[src/rtl/xadc_drp_pkg.sv]
// Shared DRP address map, reset values and state encodings
// for the XADC DRP responder and its initiators.
package xadc_drp_pkg;

  localparam logic [6:0] VAUXP0_ADDR = 7'h10;
  localparam logic [6:0] VAUXP1_ADDR = 7'h11;
  localparam logic [6:0] VAUXP2_ADDR = 7'h12;
  localparam logic [6:0] VAUXP3_ADDR = 7'h13;

  localparam logic [6:0] CFG0_ADDR = 7'h40;
  localparam logic [6:0] CFG1_ADDR = 7'h41;
  localparam logic [6:0] CFG2_ADDR = 7'h42;

  localparam logic [15:0] CFG0_RST = 16'h0000;
  localparam logic [15:0] CFG1_RST = 16'h1000;
  localparam logic [15:0] CFG2_RST = 16'h0400;

  localparam int SEQ_EN_BIT = 12;

  typedef enum logic [1:0] {
    DRP_IDLE,
    DRP_WAIT,
    DRP_RESP
  } drp_state_t;

  typedef enum logic [1:0] {
    SEQ_IDLE,
    SEQ_CONV,
    SEQ_GAP
  } seq_state_t;

  function automatic logic [15:0] status_word(
    input logic [11:0] s
  );
    return {s, 4'h0};
  endfunction

endpackage

[src/rtl/xadc_conv_sequencer.sv]
// Continuous aux-channel conversion sequencer: CONV/GAP
// loop, channel counter, BUSY/EOC/EOS and result strobe.
module xadc_conv_sequencer
  import xadc_drp_pkg::*;
#(
  parameter int CONV_CYCLES = 26,
  parameter int NUM_CH      = 4
) (
  input  logic       clk,
  input  logic       rst,
  input  logic       seq_en_i,
  output logic       busy_o,
  output logic       eoc_o,
  output logic       eos_o,
  output logic [4:0] channel_o,
  output logic       wr_en_o,
  output logic [1:0] wr_idx_o
);

  localparam int CW = $clog2(CONV_CYCLES);
  localparam logic [CW-1:0] CNT_LAST = CW'(CONV_CYCLES - 1);
  localparam logic [1:0] CH_LAST = 2'(NUM_CH - 1);

  seq_state_t      st_q, st_d;
  logic [CW-1:0]   cnt_q, cnt_d;
  logic [1:0]      ch_q, ch_d;
  logic [1:0]      last_q, last_d;
  logic            done;

  always_ff @(posedge clk) begin
    if (rst) begin
      st_q   <= SEQ_IDLE;
      cnt_q  <= '0;
      ch_q   <= '0;
      last_q <= '0;
    end else begin
      st_q   <= st_d;
      cnt_q  <= cnt_d;
      ch_q   <= ch_d;
      last_q <= last_d;
    end
  end

  // seq_en is the registered CFG1 bit, so a conversion ending
  // in the same cycle as a CFG1 write still completes.
  always_comb begin
    st_d   = st_q;
    cnt_d  = cnt_q;
    ch_d   = ch_q;
    last_d = last_q;
    done   = 1'b0;
    if (!seq_en_i) begin
      st_d  = SEQ_IDLE;
      cnt_d = '0;
      ch_d  = '0;
    end else begin
      unique case (st_q)
        SEQ_IDLE: begin
          st_d  = SEQ_CONV;
          cnt_d = CNT_LAST;
          ch_d  = '0;
        end
        SEQ_CONV: begin
          if (cnt_q == '0) begin
            done   = 1'b1;
            last_d = ch_q;
            st_d   = SEQ_GAP;
            ch_d   = (ch_q == CH_LAST) ? 2'd0
                                       : ch_q + 2'd1;
          end else begin
            cnt_d = cnt_q - 1'b1;
          end
        end
        SEQ_GAP: begin
          st_d  = SEQ_CONV;
          cnt_d = CNT_LAST;
        end
        default: st_d = SEQ_IDLE;
      endcase
    end
  end

  assign busy_o    = (st_q == SEQ_CONV) && seq_en_i;
  assign eoc_o     = done;
  assign eos_o     = done && (ch_q == CH_LAST);
  assign channel_o = {3'b000, done ? ch_q : last_q};
  assign wr_en_o   = done;
  assign wr_idx_o  = ch_q;

endmodule

[src/rtl/xadc_drp_responder.sv]
// XADC DRP slave emulation: DRP handshake FSM, status and
// config register file, and the aux conversion sequencer.
module xadc_drp_responder
  import xadc_drp_pkg::*;
#(
  parameter int DRP_LATENCY = 4,
  parameter int CONV_CYCLES = 26,
  parameter int NUM_CH      = 4
) (
  input  logic        clk,
  input  logic        rst,
  input  logic [6:0]  DADDR,
  input  logic        DEN,
  input  logic        DWE,
  input  logic [15:0] DI,
  output logic [15:0] DO,
  output logic        DRDY,
  output logic        BUSY,
  output logic        EOC,
  output logic        EOS,
  output logic [4:0]  CHANNEL,
  output logic        DRP_ERR,
  input  logic [11:0] AUX_IN0,
  input  logic [11:0] AUX_IN1,
  input  logic [11:0] AUX_IN2,
  input  logic [11:0] AUX_IN3
);

  localparam logic [3:0] LAT_INIT = 4'(DRP_LATENCY - 1);

  drp_state_t  st_q, st_d;
  logic [3:0]  lat_q, lat_d;
  logic [6:0]  addr_q, addr_d;
  logic        we_q, we_d;
  logic [15:0] wd_q, wd_d;
  logic [15:0] do_q, do_d;
  logic        err_q, err_d;
  logic [15:0] cfg0_q, cfg0_d;
  logic [15:0] cfg1_q, cfg1_d;
  logic [15:0] cfg2_q, cfg2_d;
  logic [11:0] res_q [4];
  logic [11:0] res_d [4];

  logic        resp;
  logic [15:0] rdata;
  logic [11:0] aux [4];
  logic        wr_en;
  logic [1:0]  wr_idx;

  xadc_conv_sequencer #(
    .CONV_CYCLES (CONV_CYCLES),
    .NUM_CH      (NUM_CH)
  ) u_seq (
    .clk       (clk),
    .rst       (rst),
    .seq_en_i  (cfg1_q[SEQ_EN_BIT]),
    .busy_o    (BUSY),
    .eoc_o     (EOC),
    .eos_o     (EOS),
    .channel_o (CHANNEL),
    .wr_en_o   (wr_en),
    .wr_idx_o  (wr_idx)
  );

  assign aux[0] = AUX_IN0;
  assign aux[1] = AUX_IN1;
  assign aux[2] = AUX_IN2;
  assign aux[3] = AUX_IN3;

  always_ff @(posedge clk) begin
    if (rst) begin
      st_q   <= DRP_IDLE;
      lat_q  <= '0;
      addr_q <= '0;
      we_q   <= 1'b0;
      wd_q   <= '0;
      do_q   <= '0;
      err_q  <= 1'b0;
      cfg0_q <= CFG0_RST;
      cfg1_q <= CFG1_RST;
      cfg2_q <= CFG2_RST;
      for (int i = 0; i < 4; i++) res_q[i] <= '0;
    end else begin
      st_q   <= st_d;
      lat_q  <= lat_d;
      addr_q <= addr_d;
      we_q   <= we_d;
      wd_q   <= wd_d;
      do_q   <= do_d;
      err_q  <= err_d;
      cfg0_q <= cfg0_d;
      cfg1_q <= cfg1_d;
      cfg2_q <= cfg2_d;
      for (int i = 0; i < 4; i++) res_q[i] <= res_d[i];
    end
  end

  always_comb begin
    st_d   = st_q;
    lat_d  = lat_q;
    addr_d = addr_q;
    we_d   = we_q;
    wd_d   = wd_q;
    err_d  = err_q | (DEN && (st_q != DRP_IDLE));
    unique case (st_q)
      DRP_IDLE: begin
        if (DEN) begin
          addr_d = DADDR;
          we_d   = DWE;
          wd_d   = DI;
          lat_d  = LAT_INIT;
          st_d   = (DRP_LATENCY == 1) ? DRP_RESP
                                      : DRP_WAIT;
        end
      end
      DRP_WAIT: begin
        lat_d = lat_q - 4'd1;
        if (lat_q == 4'd1) st_d = DRP_RESP;
      end
      DRP_RESP: st_d = DRP_IDLE;
      default:  st_d = DRP_IDLE;
    endcase
  end

  assign resp = (st_q == DRP_RESP);

  always_comb begin
    rdata = '0;
    unique case (1'b1)
      addr_q == VAUXP0_ADDR:
        rdata = status_word(res_q[0]);
      addr_q == VAUXP1_ADDR:
        if (NUM_CH > 1) rdata = status_word(res_q[1]);
      addr_q == VAUXP2_ADDR:
        if (NUM_CH > 2) rdata = status_word(res_q[2]);
      addr_q == VAUXP3_ADDR:
        if (NUM_CH > 3) rdata = status_word(res_q[3]);
      addr_q == CFG0_ADDR: rdata = cfg0_q;
      addr_q == CFG1_ADDR: rdata = cfg1_q;
      addr_q == CFG2_ADDR: rdata = cfg2_q;
      default: rdata = '0;
    endcase
  end

  // Status registers are read-only; only CFG takes writes.
  always_comb begin
    cfg0_d = cfg0_q;
    cfg1_d = cfg1_q;
    cfg2_d = cfg2_q;
    if (resp && we_q) begin
      unique case (1'b1)
        addr_q == CFG0_ADDR: cfg0_d = wd_q;
        addr_q == CFG1_ADDR: cfg1_d = wd_q;
        addr_q == CFG2_ADDR: cfg2_d = wd_q;
        default: ;
      endcase
    end
  end

  always_comb begin
    for (int i = 0; i < 4; i++) res_d[i] = res_q[i];
    if (wr_en) res_d[wr_idx] = aux[wr_idx];
  end

  // Read data is live during RESP, then held until next read.
  assign do_d    = (resp && !we_q) ? rdata : do_q;
  assign DO      = do_d;
  assign DRDY    = resp;
  assign DRP_ERR = err_q;

endmodule

[config.mk]
export PLATFORM = ihp-sg13g2
export DESIGN_NAME = xadc_drp_responder
export DESIGN_NICKNAME = d
export VERILOG_FILES = /design/src/rtl/xadc_drp_pkg.sv /design/src/rtl/xadc_conv_sequencer.sv /design/src/rtl/xadc_drp_responder.sv
export SDC_FILE = /design/constraint.sdc
export NUM_CORES = 1
export LEC_CHECK = 0
export ABC_AREA = 0
export BUFFER_PORTS_ARGS = -buffer_cell sg13g2_buf_2
export CAP_MARGIN = 20
export CORE_ASPECT_RATIO = 0.75
export CORE_MARGIN = 22
export CORE_UTILIZATION = 40
export CTS_BUF_LIST = sg13g2_buf_16
export DETAILED_ROUTE_END_ITERATION = 16
export GPL_TIMING_DRIVEN = 0
export PLACE_DENSITY = 0.67
export REMOVE_ABC_BUFFERS = 1
export SLEW_MARGIN = 20
export SYNTH_ARGS = -nofsm -noshare
export SYNTH_HDL_FRONTEND = slang
export SYNTH_HIERARCHICAL = 1
export SYNTH_SLANG_ARGS = --single-unit
[constraint.sdc]
create_clock -name clk -period 1.9 [get_ports clk]
set_clock_uncertainty 0.05 [all_clocks]
set_input_delay 0 -clock clk [delete_from_list [all_inputs] [get_ports clk]]
set_output_delay 0 -clock clk [all_outputs]
set_load 0.02 [all_outputs]
==> impl_metrics.csv, run 1 <==
group,metric,value,unit
synth,yosysTopAreaCellShare,53.1,%
min_path,hold_depth,4,
synth,synthFlopType,"dfrbpq_1",
global_route,antenna_found_initial,0,
run,maxCapViolCount,0,
drt,drt_first_pass_iters,5,
run_status,status,"finished, violations left",
place,numPlacedInstances,1177,
drt,drc_errors,0,
critical_path,critPathBufInv,4,
pwr,leakagePower,1100,nW
synth,ys_ff_latch,154,
clocking,cts_tree,"built",
synth,syn_area_per_cell,15.8,µm²
synth,yosysMostFrequentCell,"nand2_1",
critical_path,critical_path_class,"flop to output port",
finish,instances_no_fill,1313,
synth,synth.area.top_cells,"dfrbpq_1 53%, nand2_1 13%, a21oi_1 9.2%, mux2_1 2.8%, buf_1 2.5%",
drt,wl_metal3,15700,µm
critical_path,cp.arrival,1.74,ns
place,io_buffer_count,97,
global_route,grt_max_degree,17,
clocking,ctsHtreeMaxLevel,5,
finish,finalInstanceArea,19900,µm²
floorplanning,core_area,35300,µm²
finish,syn2layout_area_growth,40.3,%
global_route,grt.overflow.total,0,
floorplanning,die_area,54200,µm²
critical_path,crit_fanout,8,
clocking,cts_root_buf,"buf_16",
floorplanning,initial_utilization,40.2,%
place,place_area,16300,µm²
global_route,grt_pass1_vias,7539,
place,routabilityCongestion,0.513,
pwr,power,10.2,mW
clocking,clk_latency,0.29,ns
synth,synthTopCellsByCount,"245 x nand2_1, 154 x dfrbpq_1, 144 x a21oi_1",
drt,drt_iter0_drc,384,
clocking,cts_made_buffers,49,
floorplanning,io_pins,101,
finish,final_nets,1384,
drt,final_antenna_net_count,0,
min_path,hp-class,"input pin to flop",
pwr,powerDensity,513,nW/µm²
critical_path,cp.depth,8,
timing,tns,0,ns
finish,drive_gt1_share,15.9,%
floorplanning,die_w,262,µm
critical_path,crit_family,"buffers and inverters",
timing,slew_violations,0,
timing,worst_slew_pin_slew,0.384,ns
timing,fanout_violations,1,
drt,routedWlPerCell,26.6,µm
critical_path,critical_path.endpoint_type,"output port",
timing,fin_crit,1.79,ns
timing,hold_violations,0,
floorplanning,core.rowCount,43,
drt,highest_layer,"Metal5",
timing,fin_hold_ws,0.171,ns
critical_path,cp_slowest_cell,"nor4_1",
timing,max_slew_margin,84.7,%
synth,ys_types,36,
synth,yosysWarnings,4,
finish,antennaDiodeCount,0,
pwr,ir_drop,33.1,mV
floorplanning,nWellTaps,0,
timing,finalCritPeriodShare,94.4,%
synth,syn_inst,899,
floorplanning,die_h,207,µm
timing,timing.fmax,558,MHz
synth,ys_seq_area_share,53.1,%
drt,metal2_length,18100,µm
global_route,grt_pass1_wl,53600,µm
global_route,groute.usage.overall,8.72,%
timing,rsz0062_at_grt,"false",
clocking,cts.path.max_buffers,3,
run_status,violations,"fanout limit",
drt,wl_metal4,1100,µm
place,hpwlAfterDp,26300,µm
critical_path,cp-start-kind,"flop",
drt,wl,35000,µm
clocking,cts_sinks,154,
timing,finalSetupViolations,0,
critical_path,path_cells,"buf_1 -> buf_1 -> buf_2 -> nand3b_1 -> nor2_1 -> nor4_1 -> nor2_1 -> buf_2",
clocking,clk_pin_slew,0.02,ns
critical_path,cp.required,1.85,ns
synth,syn_area,14200,µm²
synth,yosysTopAreaCell,"dfrbpq_1",
drt,vias,7237,
critical_path,max_stage_delay,0.24,ns
critical_path,ff2ff_path_depth,10,
drt,vias_per_cell,5.51,
per-stage QoR:
stage / worst slack, ns / utilization (%)
after floorplan: 0.148 / -
after global placement: -0.679 / 44.2
after detailed placement: -0.608 / 46.2
after CTS: 0.00883 / 56.1
after global routing: 0.00115 / 56.4
final: 0.107 / 56.4
tightest hold or removal path, cell delays in order:
cell and delay (ns):
buf_2 0.06, buf_1 0.17, buf_1 0.17, a21oi_1 0.05
cell families (layout without fill, tap and decap cells):
logic type | after synthesis | in the layout | synth area share, %
AND/OR/NAND/NOR | 438 | 438 | 25.7
buffers and inverters | 85 | 345 | 4.76
flip-flops | 154 | 154 | 53.1
multiplexers | 24 | 24 | 3.09
AO/OA/AOI/OAI | 195 | 195 | 13.2
other | 3 | 157 | 0.153
what timing repair did:
action                     4_1_cts  5_1_grt
hold buffers                    73        0
setup buffers                    4        6
setup endpoints to repair       37       43
pin swaps                        2        4
cloned                           0        0
hold endpoints to repair        75        0
resized for setup               13       19
state kept, by name (all words and copies together) (netlist names), 4 cells and up:
register and count:
cfg1_q 16, lat_q 4, wd_q 16, u_seq/cnt_q 5, cfg2_q 16, res_q 48, cfg0_q 16, do_q 16
addr_q 7
layout make-up:
| class | instances | area [µm²] |
|---|---|---|
| fillers | 1933 | 15400 |
| flip-flops and latches | 154 | 7550 |
| multi-input cells | 657 | 6000 |
| repair buffers | 275 | 2920 |
| clock buffers | 49 | 2220 |
| tie cells | 157 | 1140 |
| inverters | 15 | 81.6 |
| clock inverters | 6 | 32.7 |
report_power, final:
part	total, mW	switching, mW	internal (mW)
Sequential	4.55	0.0554	4.50
Combinational	0.590	0.329	0.261
Clock	5.10	1.36	3.74
worst paths after layout:
path | start | to | slack (ns)
worst min-delay path | rst | wd_q[1] | 0.17
worst min register to register | cfg1_q[15] | cfg1_q[15] | 0.24
worst max register to register | addr_q[0] | cfg2_q[2] | 0.12
worst max-delay path | addr_q[1] | DO[4] | 0.11
layout by cell type, fill, tap and decap left out, types with 16 or more instances in the layout:
cell / netlist / final
a21oi_1: 144 / 144
and2_1: 21 / 21
buf_1: 49 / 82
buf_16: 0 / 49
buf_2: 17 / 114
dfrbpq_1: 154 / 153
dlygate4sd3_1: 0 / 73
inv_1: 15 / 21
mux2_1: 22 / 22
nand2_1: 245 / 245
nand3_1: 16 / 16
nor2_1: 37 / 35
nor2b_1: 18 / 17
nor3_1: 23 / 22
o21ai_1: 24 / 24
tiehi: 2 / 154
layer usage:
metal	track usage, %	vias up
Metal5	0	-
Metal4	0.131	2
Metal3	14.1	153
Metal2	21.5	3280
Metal1	-	3802
No activity file was read; power rests on OpenSTA's default activity.
==> inputs of run 2 (changes only) <==
- PLACE_DENSITY: 0.67 -> not set
- PLACE_DENSITY_LB_ADDON: not set -> 0.12
==> impl_metrics.csv, run 2 (synthesized netlist as in run 1, its figures left out) <==
group,metric,value,unit
run_status,status,"finished, violations left",
run_status,violations,"fanout limit",
drt,drt_iter0_drc,288,
timing,max_slew_margin,87.5,%
finish,antennaDiodeCount,0,
clocking,ctsHtreeMaxLevel,5,
drt,wl,34800,µm
finish,fillCellCount,1929,
critical_path,critical_path.endpoint_type,"output port",
global_route,grt_pass1_wl,53200,µm
pwr,power,10.2,mW
clocking,cts_root_buf,"buf_16",
pwr,leakagePower,1100,nW
critical_path,worstReg2RegEnd,"cfg2_q[14]",
global_route,grt.overflow.total,0,
min_path,min_from,"rst",
critical_path,rrSetupSlack,0.13,ns
drt,final_antenna_net_count,0,
finish,drive_gt1_share,16.2,%
floorplanning,core_area,35300,µm²
drt,drt_first_pass_iters,4,
clocking,cts_sinks,154,
drt,drc_errors,0,
critical_path,cp.arrival,1.73,ns
clocking,cts.path.max_buffers,3,
place,hpwlAfterDp,26600,µm
clocking,cts_tree,"built",
min_path,hold_path_end,"wd_q[7]",
finish,largest_register,"res_q",
finish,largest_reg_flops,48,
finish,syn2layout_area_growth,40.5,%
global_route,antenna_found_initial,0,
critical_path,crit_fanout,8,
floorplanning,initial_utilization,40.2,%
timing,worst_slew_pin_slew,0.313,ns
timing,fin_hold_ws,0.141,ns
global_route,grt_max_degree,17,
timing,hold_violations,0,
place,io_buffer_count,97,
floorplanning,die_area,54200,µm²
clocking,cts_made_buffers,49,
critical_path,cp.required,1.85,ns
timing,rsz0062_at_grt,"false",
clocking,clk_pin_slew,0.02,ns
min_path,hold_depth,4,
timing,fanout_violations,1,
place,place_area,16300,µm²
timing,finalSetupViolations,0,
floorplanning,die_w,262,µm
global_route,grt_pass1_vias,7519,
timing,timing.fmax,562,MHz
floorplanning,nWellTaps,0,
pwr,powerDensity,512,nW/µm²
place,place_ws,-0.474,ns
critical_path,ff2ff_path_depth,10,
place,numPlacedInstances,1176,
floorplanning,io_pins,101,
critical_path,cp-start-kind,"flop",
global_route,groute.usage.overall,8.66,%
drt,routedWlPerCell,26.6,µm
finish,instances_no_fill,1310,
floorplanning,die_h,207,µm
timing,fin_ws,0.120,ns
run,maxCapViolCount,0,
finish,final_nets,1381,
clocking,clk_latency,0.29,ns
min_path,hp-class,"input pin to flop",
floorplanning,core.rowCount,43,
finish,finalInstanceArea,20000,µm²
critical_path,critical_path_class,"flop to output port",
finish,mostFrequentLayoutCell,"nand2_1",
place,routabilityCongestion,0.508,
finish,layout_common_cells,"245 x nand2_1, 154 x dfrbpq_1, 154 x tiehi",
critical_path,reg2reg_from,"addr_q[0]",
pwr,ir_drop,23.0,mV
timing,fin_crit,1.78,ns
timing,slew_violations,0,
timing,finalCritPeriodShare,93.7,%
drt,vias_per_cell,5.43,
drt,vias,7114,
## run 2: layout make-up
cell class                      count  area (µm²)  area share [%]
Multi-Input combinational cell    657        6010            30.1
Clock buffer                       49        2220            11.1
Clock inverter                      6        32.7           0.164
Timing Repair Buffer              272        2940            14.7
Sequential cell                   154        7540            37.8
Inverter                           15        87.1           0.436
Tie cell                          157        1140            5.71
## run 2: metal layers
metal / vias to the layer above / part of all wire [%] / wire (µm) / global-route usage (%)
Metal4: 2 / 2.7 / 940 / 0.222
Metal1: 3803 / - / - / -
Metal5: - / 0.011 / 4 / 0
Metal3: 130 / 48 / 16600 / 15.0
Metal2: 3179 / 50 / 17300 / 20.1
## run 2: report_power, final
| group | switching (mW) | total, mW | internal (mW) |
|---|---|---|---|
| logic | 0.325 | 0.589 | 0.264 |
| registers | 0.0529 | 4.55 | 4.50 |
| clock network | 1.35 | 5.09 | 3.74 |
## run 2: stage by stage
| step | util [%] | setup TNS, ns |
|---|---|---|
| after CTS | 56.2 | 0 |
| after global placement | 44.2 | -44.04 |
| after global routing | 56.5 | 0 |
| after detailed placement | 46.2 | -6.82 |
| after floorplan | - | 0 |
| final | 56.5 | 0 |
## run 2: worst max path at each step
stage / slack (ns) / end / cells past startpoint / start
6_report: 0.12 / DO[4] / 9 / addr_q[0]
3_5_place_dp: -0.47 / cfg2_q[2] / 10 / addr_q[0]
2_1_floorplan: 0.15 / cfg2_q[10] / 5 / addr_q[0]
4_1_cts: 0.007 / DO[11] / 9 / addr_q[4]
5_1_grt: 0.001 / DO[4] / 9 / addr_q[0]
3_3_place_gp: -0.87 / cfg2_q[10] / 5 / addr_q[0]
## run 2: timing repair
action                                 4_1_cts  5_1_grt
pin swaps                                    4        4
setup buffers                                5        3
hold buffers                                73        0
setup endpoints to repair                   43       30
resized for setup                           25       15
endpoints found under the hold margin       75        0
## run 2: critical path: stages (launching register included)
cell and delay [ns]:
dfrbpq_1 0.21, buf_2 0.14, buf_1 0.18, nor3_2 0.13, buf_2 0.19, nand3b_1 0.12
o21ai_1 0.12, nor4_1 0.09, nor2_1 0.12, buf_2 0.14
==> inputs of run 3 (changes only) <==
- CELL_PAD_IN_SITES_DETAIL_PLACEMENT: not set -> 1
- CELL_PAD_IN_SITES_GLOBAL_PLACEMENT: not set -> 2
- CORE_UTILIZATION: 40 -> 38
- RECOVER_POWER: not set -> 25
==> impl_metrics.csv, run 3 (synthesized netlist as in run 1, its figures left out) <==
group,metric,value,unit
place,routabilityCongestion,0.510,
critical_path,path_cells,"buf_8 -> buf_4 -> nor2_2 -> buf_8 -> nand3_1 -> buf_4 -> buf_8 -> o21ai_1 -> nor3_1 -> nor2_1 -> buf_2",
clocking,cts_root_buf,"buf_16",
pwr,p_comb_share,5.9,%
drt,routedWlPerCell,28.7,µm
place,io_buffer_count,97,
clocking,cts_tree,"built",
critical_path,reg2reg_from,"addr_q[0]",
finish,finalInstanceArea,20000,µm²
critical_path,crit_fanout,8,
critical_path,critPathBufInv,6,
floorplanning,core_area,37100,µm²
finish,fillCellCount,2475,
place,hpwlAfterDp,28600,µm
finish,antennaDiodeCount,0,
critical_path,critical_path_class,"flop to output port",
critical_path,rrSetupSlack,0.14,ns
clocking,ctsHtreeMaxLevel,5,
finish,drive_gt1_share,16.1,%
floorplanning,die_area,56500,µm²
pwr,internal-power,8.50,mW
min_path,min_from,"AUX_IN2[9]",
critical_path,worstReg2RegEnd,"cfg2_q[0]",
pwr,seqPwrFrac,44.5,%
critical_path,critical_path.endpoint_type,"output port",
critical_path,cp.arrival,1.74,ns
run_status,violations,"fanout limit",
global_route,grt_pass1_wl,57800,µm
drt,drc_errors,0,
finish,final_nets,1379,
timing,fin_hold_ws,0.211,ns
global_route,groute.usage.overall,8.92,%
critical_path,cp-start-kind,"flop",
min_path,hp-class,"input pin to flop",
pwr,ir_drop,16.1,mV
timing,timing.fmax,559,MHz
drt,drt_first_pass_iters,4,
drt,vias,7064,
drt,drt_iter0_drc,261,
timing,fin_crit,1.79,ns
finish,largest_register,"res_q",
critical_path,crit_top_cell,"buf_8",
pwr,power,10.2,mW
global_route,grt_pass1_vias,7870,
timing,fin_ws,0.112,ns
finish,mostFrequentLayoutCell,"nand2_1",
place,place_ws,-0.900,ns
critical_path,cp.required,1.85,ns
pwr,powerDensity,512,nW/µm²
finish,largest_reg_flops,48,
floorplanning,die_w,267,µm
clocking,cts.path.max_buffers,3,
pwr,leakagePower,1090,nW
clocking,cts_sinks,154,
global_route,grt_max_degree,17,
run,maxCapViolCount,0,
floorplanning,core.rowCount,44,
timing,fanout_violations,1,
timing,finalCritPeriodShare,94.1,%
critical_path,ff2ff_path_depth,11,
drt,wl,37600,µm
run_status,status,"finished, violations left",
floorplanning,nWellTaps,0,
timing,max_slew_margin,84.6,%
pwr,power_frac_clock,49.6,%
critical_path,max_stage_delay,0.23,ns
floorplanning,initial_utilization,38.3,%
clocking,clk_latency,0.28,ns
finish,utilization,53.8,%
timing,slew_violations,0,
finish,layout_common_cells,"245 x nand2_1, 154 x tiehi, 152 x dfrbpq_1",
min_path,hold_path_end,"res_q[2][9]",
clocking,cts_made_buffers,49,
pwr,netSwitchingFraction,16.9,%
timing,hold_violations,0,
clocking,clk_pin_slew,0.02,ns
timing,worst_slew_pin_slew,0.387,ns
floorplanning,io_pins,101,
min_path,hold_depth,4,
place,numPlacedInstances,1174,
finish,instances_no_fill,1308,
critical_path,cp_slowest_cell,"dfrbpq_2",
global_route,grt.overflow.total,0,
critical_path,crit_family,"buffers and inverters",
pwr,power.switching,1.73,mW
finish,syn2layout_area_growth,40.6,%
timing,tns,0,ns
drt,final_antenna_net_count,0,
drt,vias_per_cell,5.40,
global_route,antenna_found_initial,0,
floorplanning,die_h,212,µm
critical_path,cp-startpoint,"addr_q[5]",
place,place_area,16300,µm²
timing,finalSetupViolations,0,
## run 3: cell count changes in the layout (fill, tap and decap cells not counted), sizes merged
cell  change
buf       -2
## run 3: final cells by class
class                   instances  area [µm²]  area share (%)
clock buffers                  49        2220            11.1
clock inverters                 6        32.7           0.163
inverters                      15        83.5           0.418
multi-input cells             657        6000            30.0
flip-flops and latches        154        7550            37.8
tie cells                     157        1140            5.70
repair buffers                270        2960            14.8
## run 3: worst max-delay path by stage
stage / endpoint / slack (ns) / depth (start not counted)
floorplan: cfg2_q[10] / 0.15 / 5
global placement: cfg2_q[10] / -0.86 / 5
detailed placement: cfg2_q[3] / -0.90 / 12
CTS: DO[9] / 0.0009 / 9
global route: DO[5] / -0.01 / 11
finish: DO[5] / 0.11 / 11
## run 3: worst min-delay path: cells and delay by family
kind / cells / cell delay [ns]
and+or+nand+nor: 1 / 0.03
buffers and inverters: 2 / 0.43
AOI/OAI and AO/OA: 1 / 0.05
## run 3: what timing repair did
item	in CTS	in global routing
endpoints found under the hold margin	75	0
setup buffers	7	3
resized for setup	28	19
setup endpoints to repair	74	32
pin swaps	4	7
cloned	0	0
hold buffers	73	0
## run 3: per-layer routing
layer	up-vias	GRT usage (%)	wire length [µm]
Metal5	-	0	20
Metal4	2	0	381
Metal3	57	15.2	17500
Metal2	3214	21.1	19700
Metal1	3791	-	-
## run 3: power by group through the flow
stage          logic (mW)  registers (mW)  clock network (mW)
2_1_floorplan       0.228            4.58                   0
3_3_place_gp        0.401            4.61                   0
6_report            0.599            4.56                5.08
5_1_grt             0.663            4.57                5.27
4_1_cts             0.584            4.56                5.11
3_5_place_dp        0.479            4.58                   0
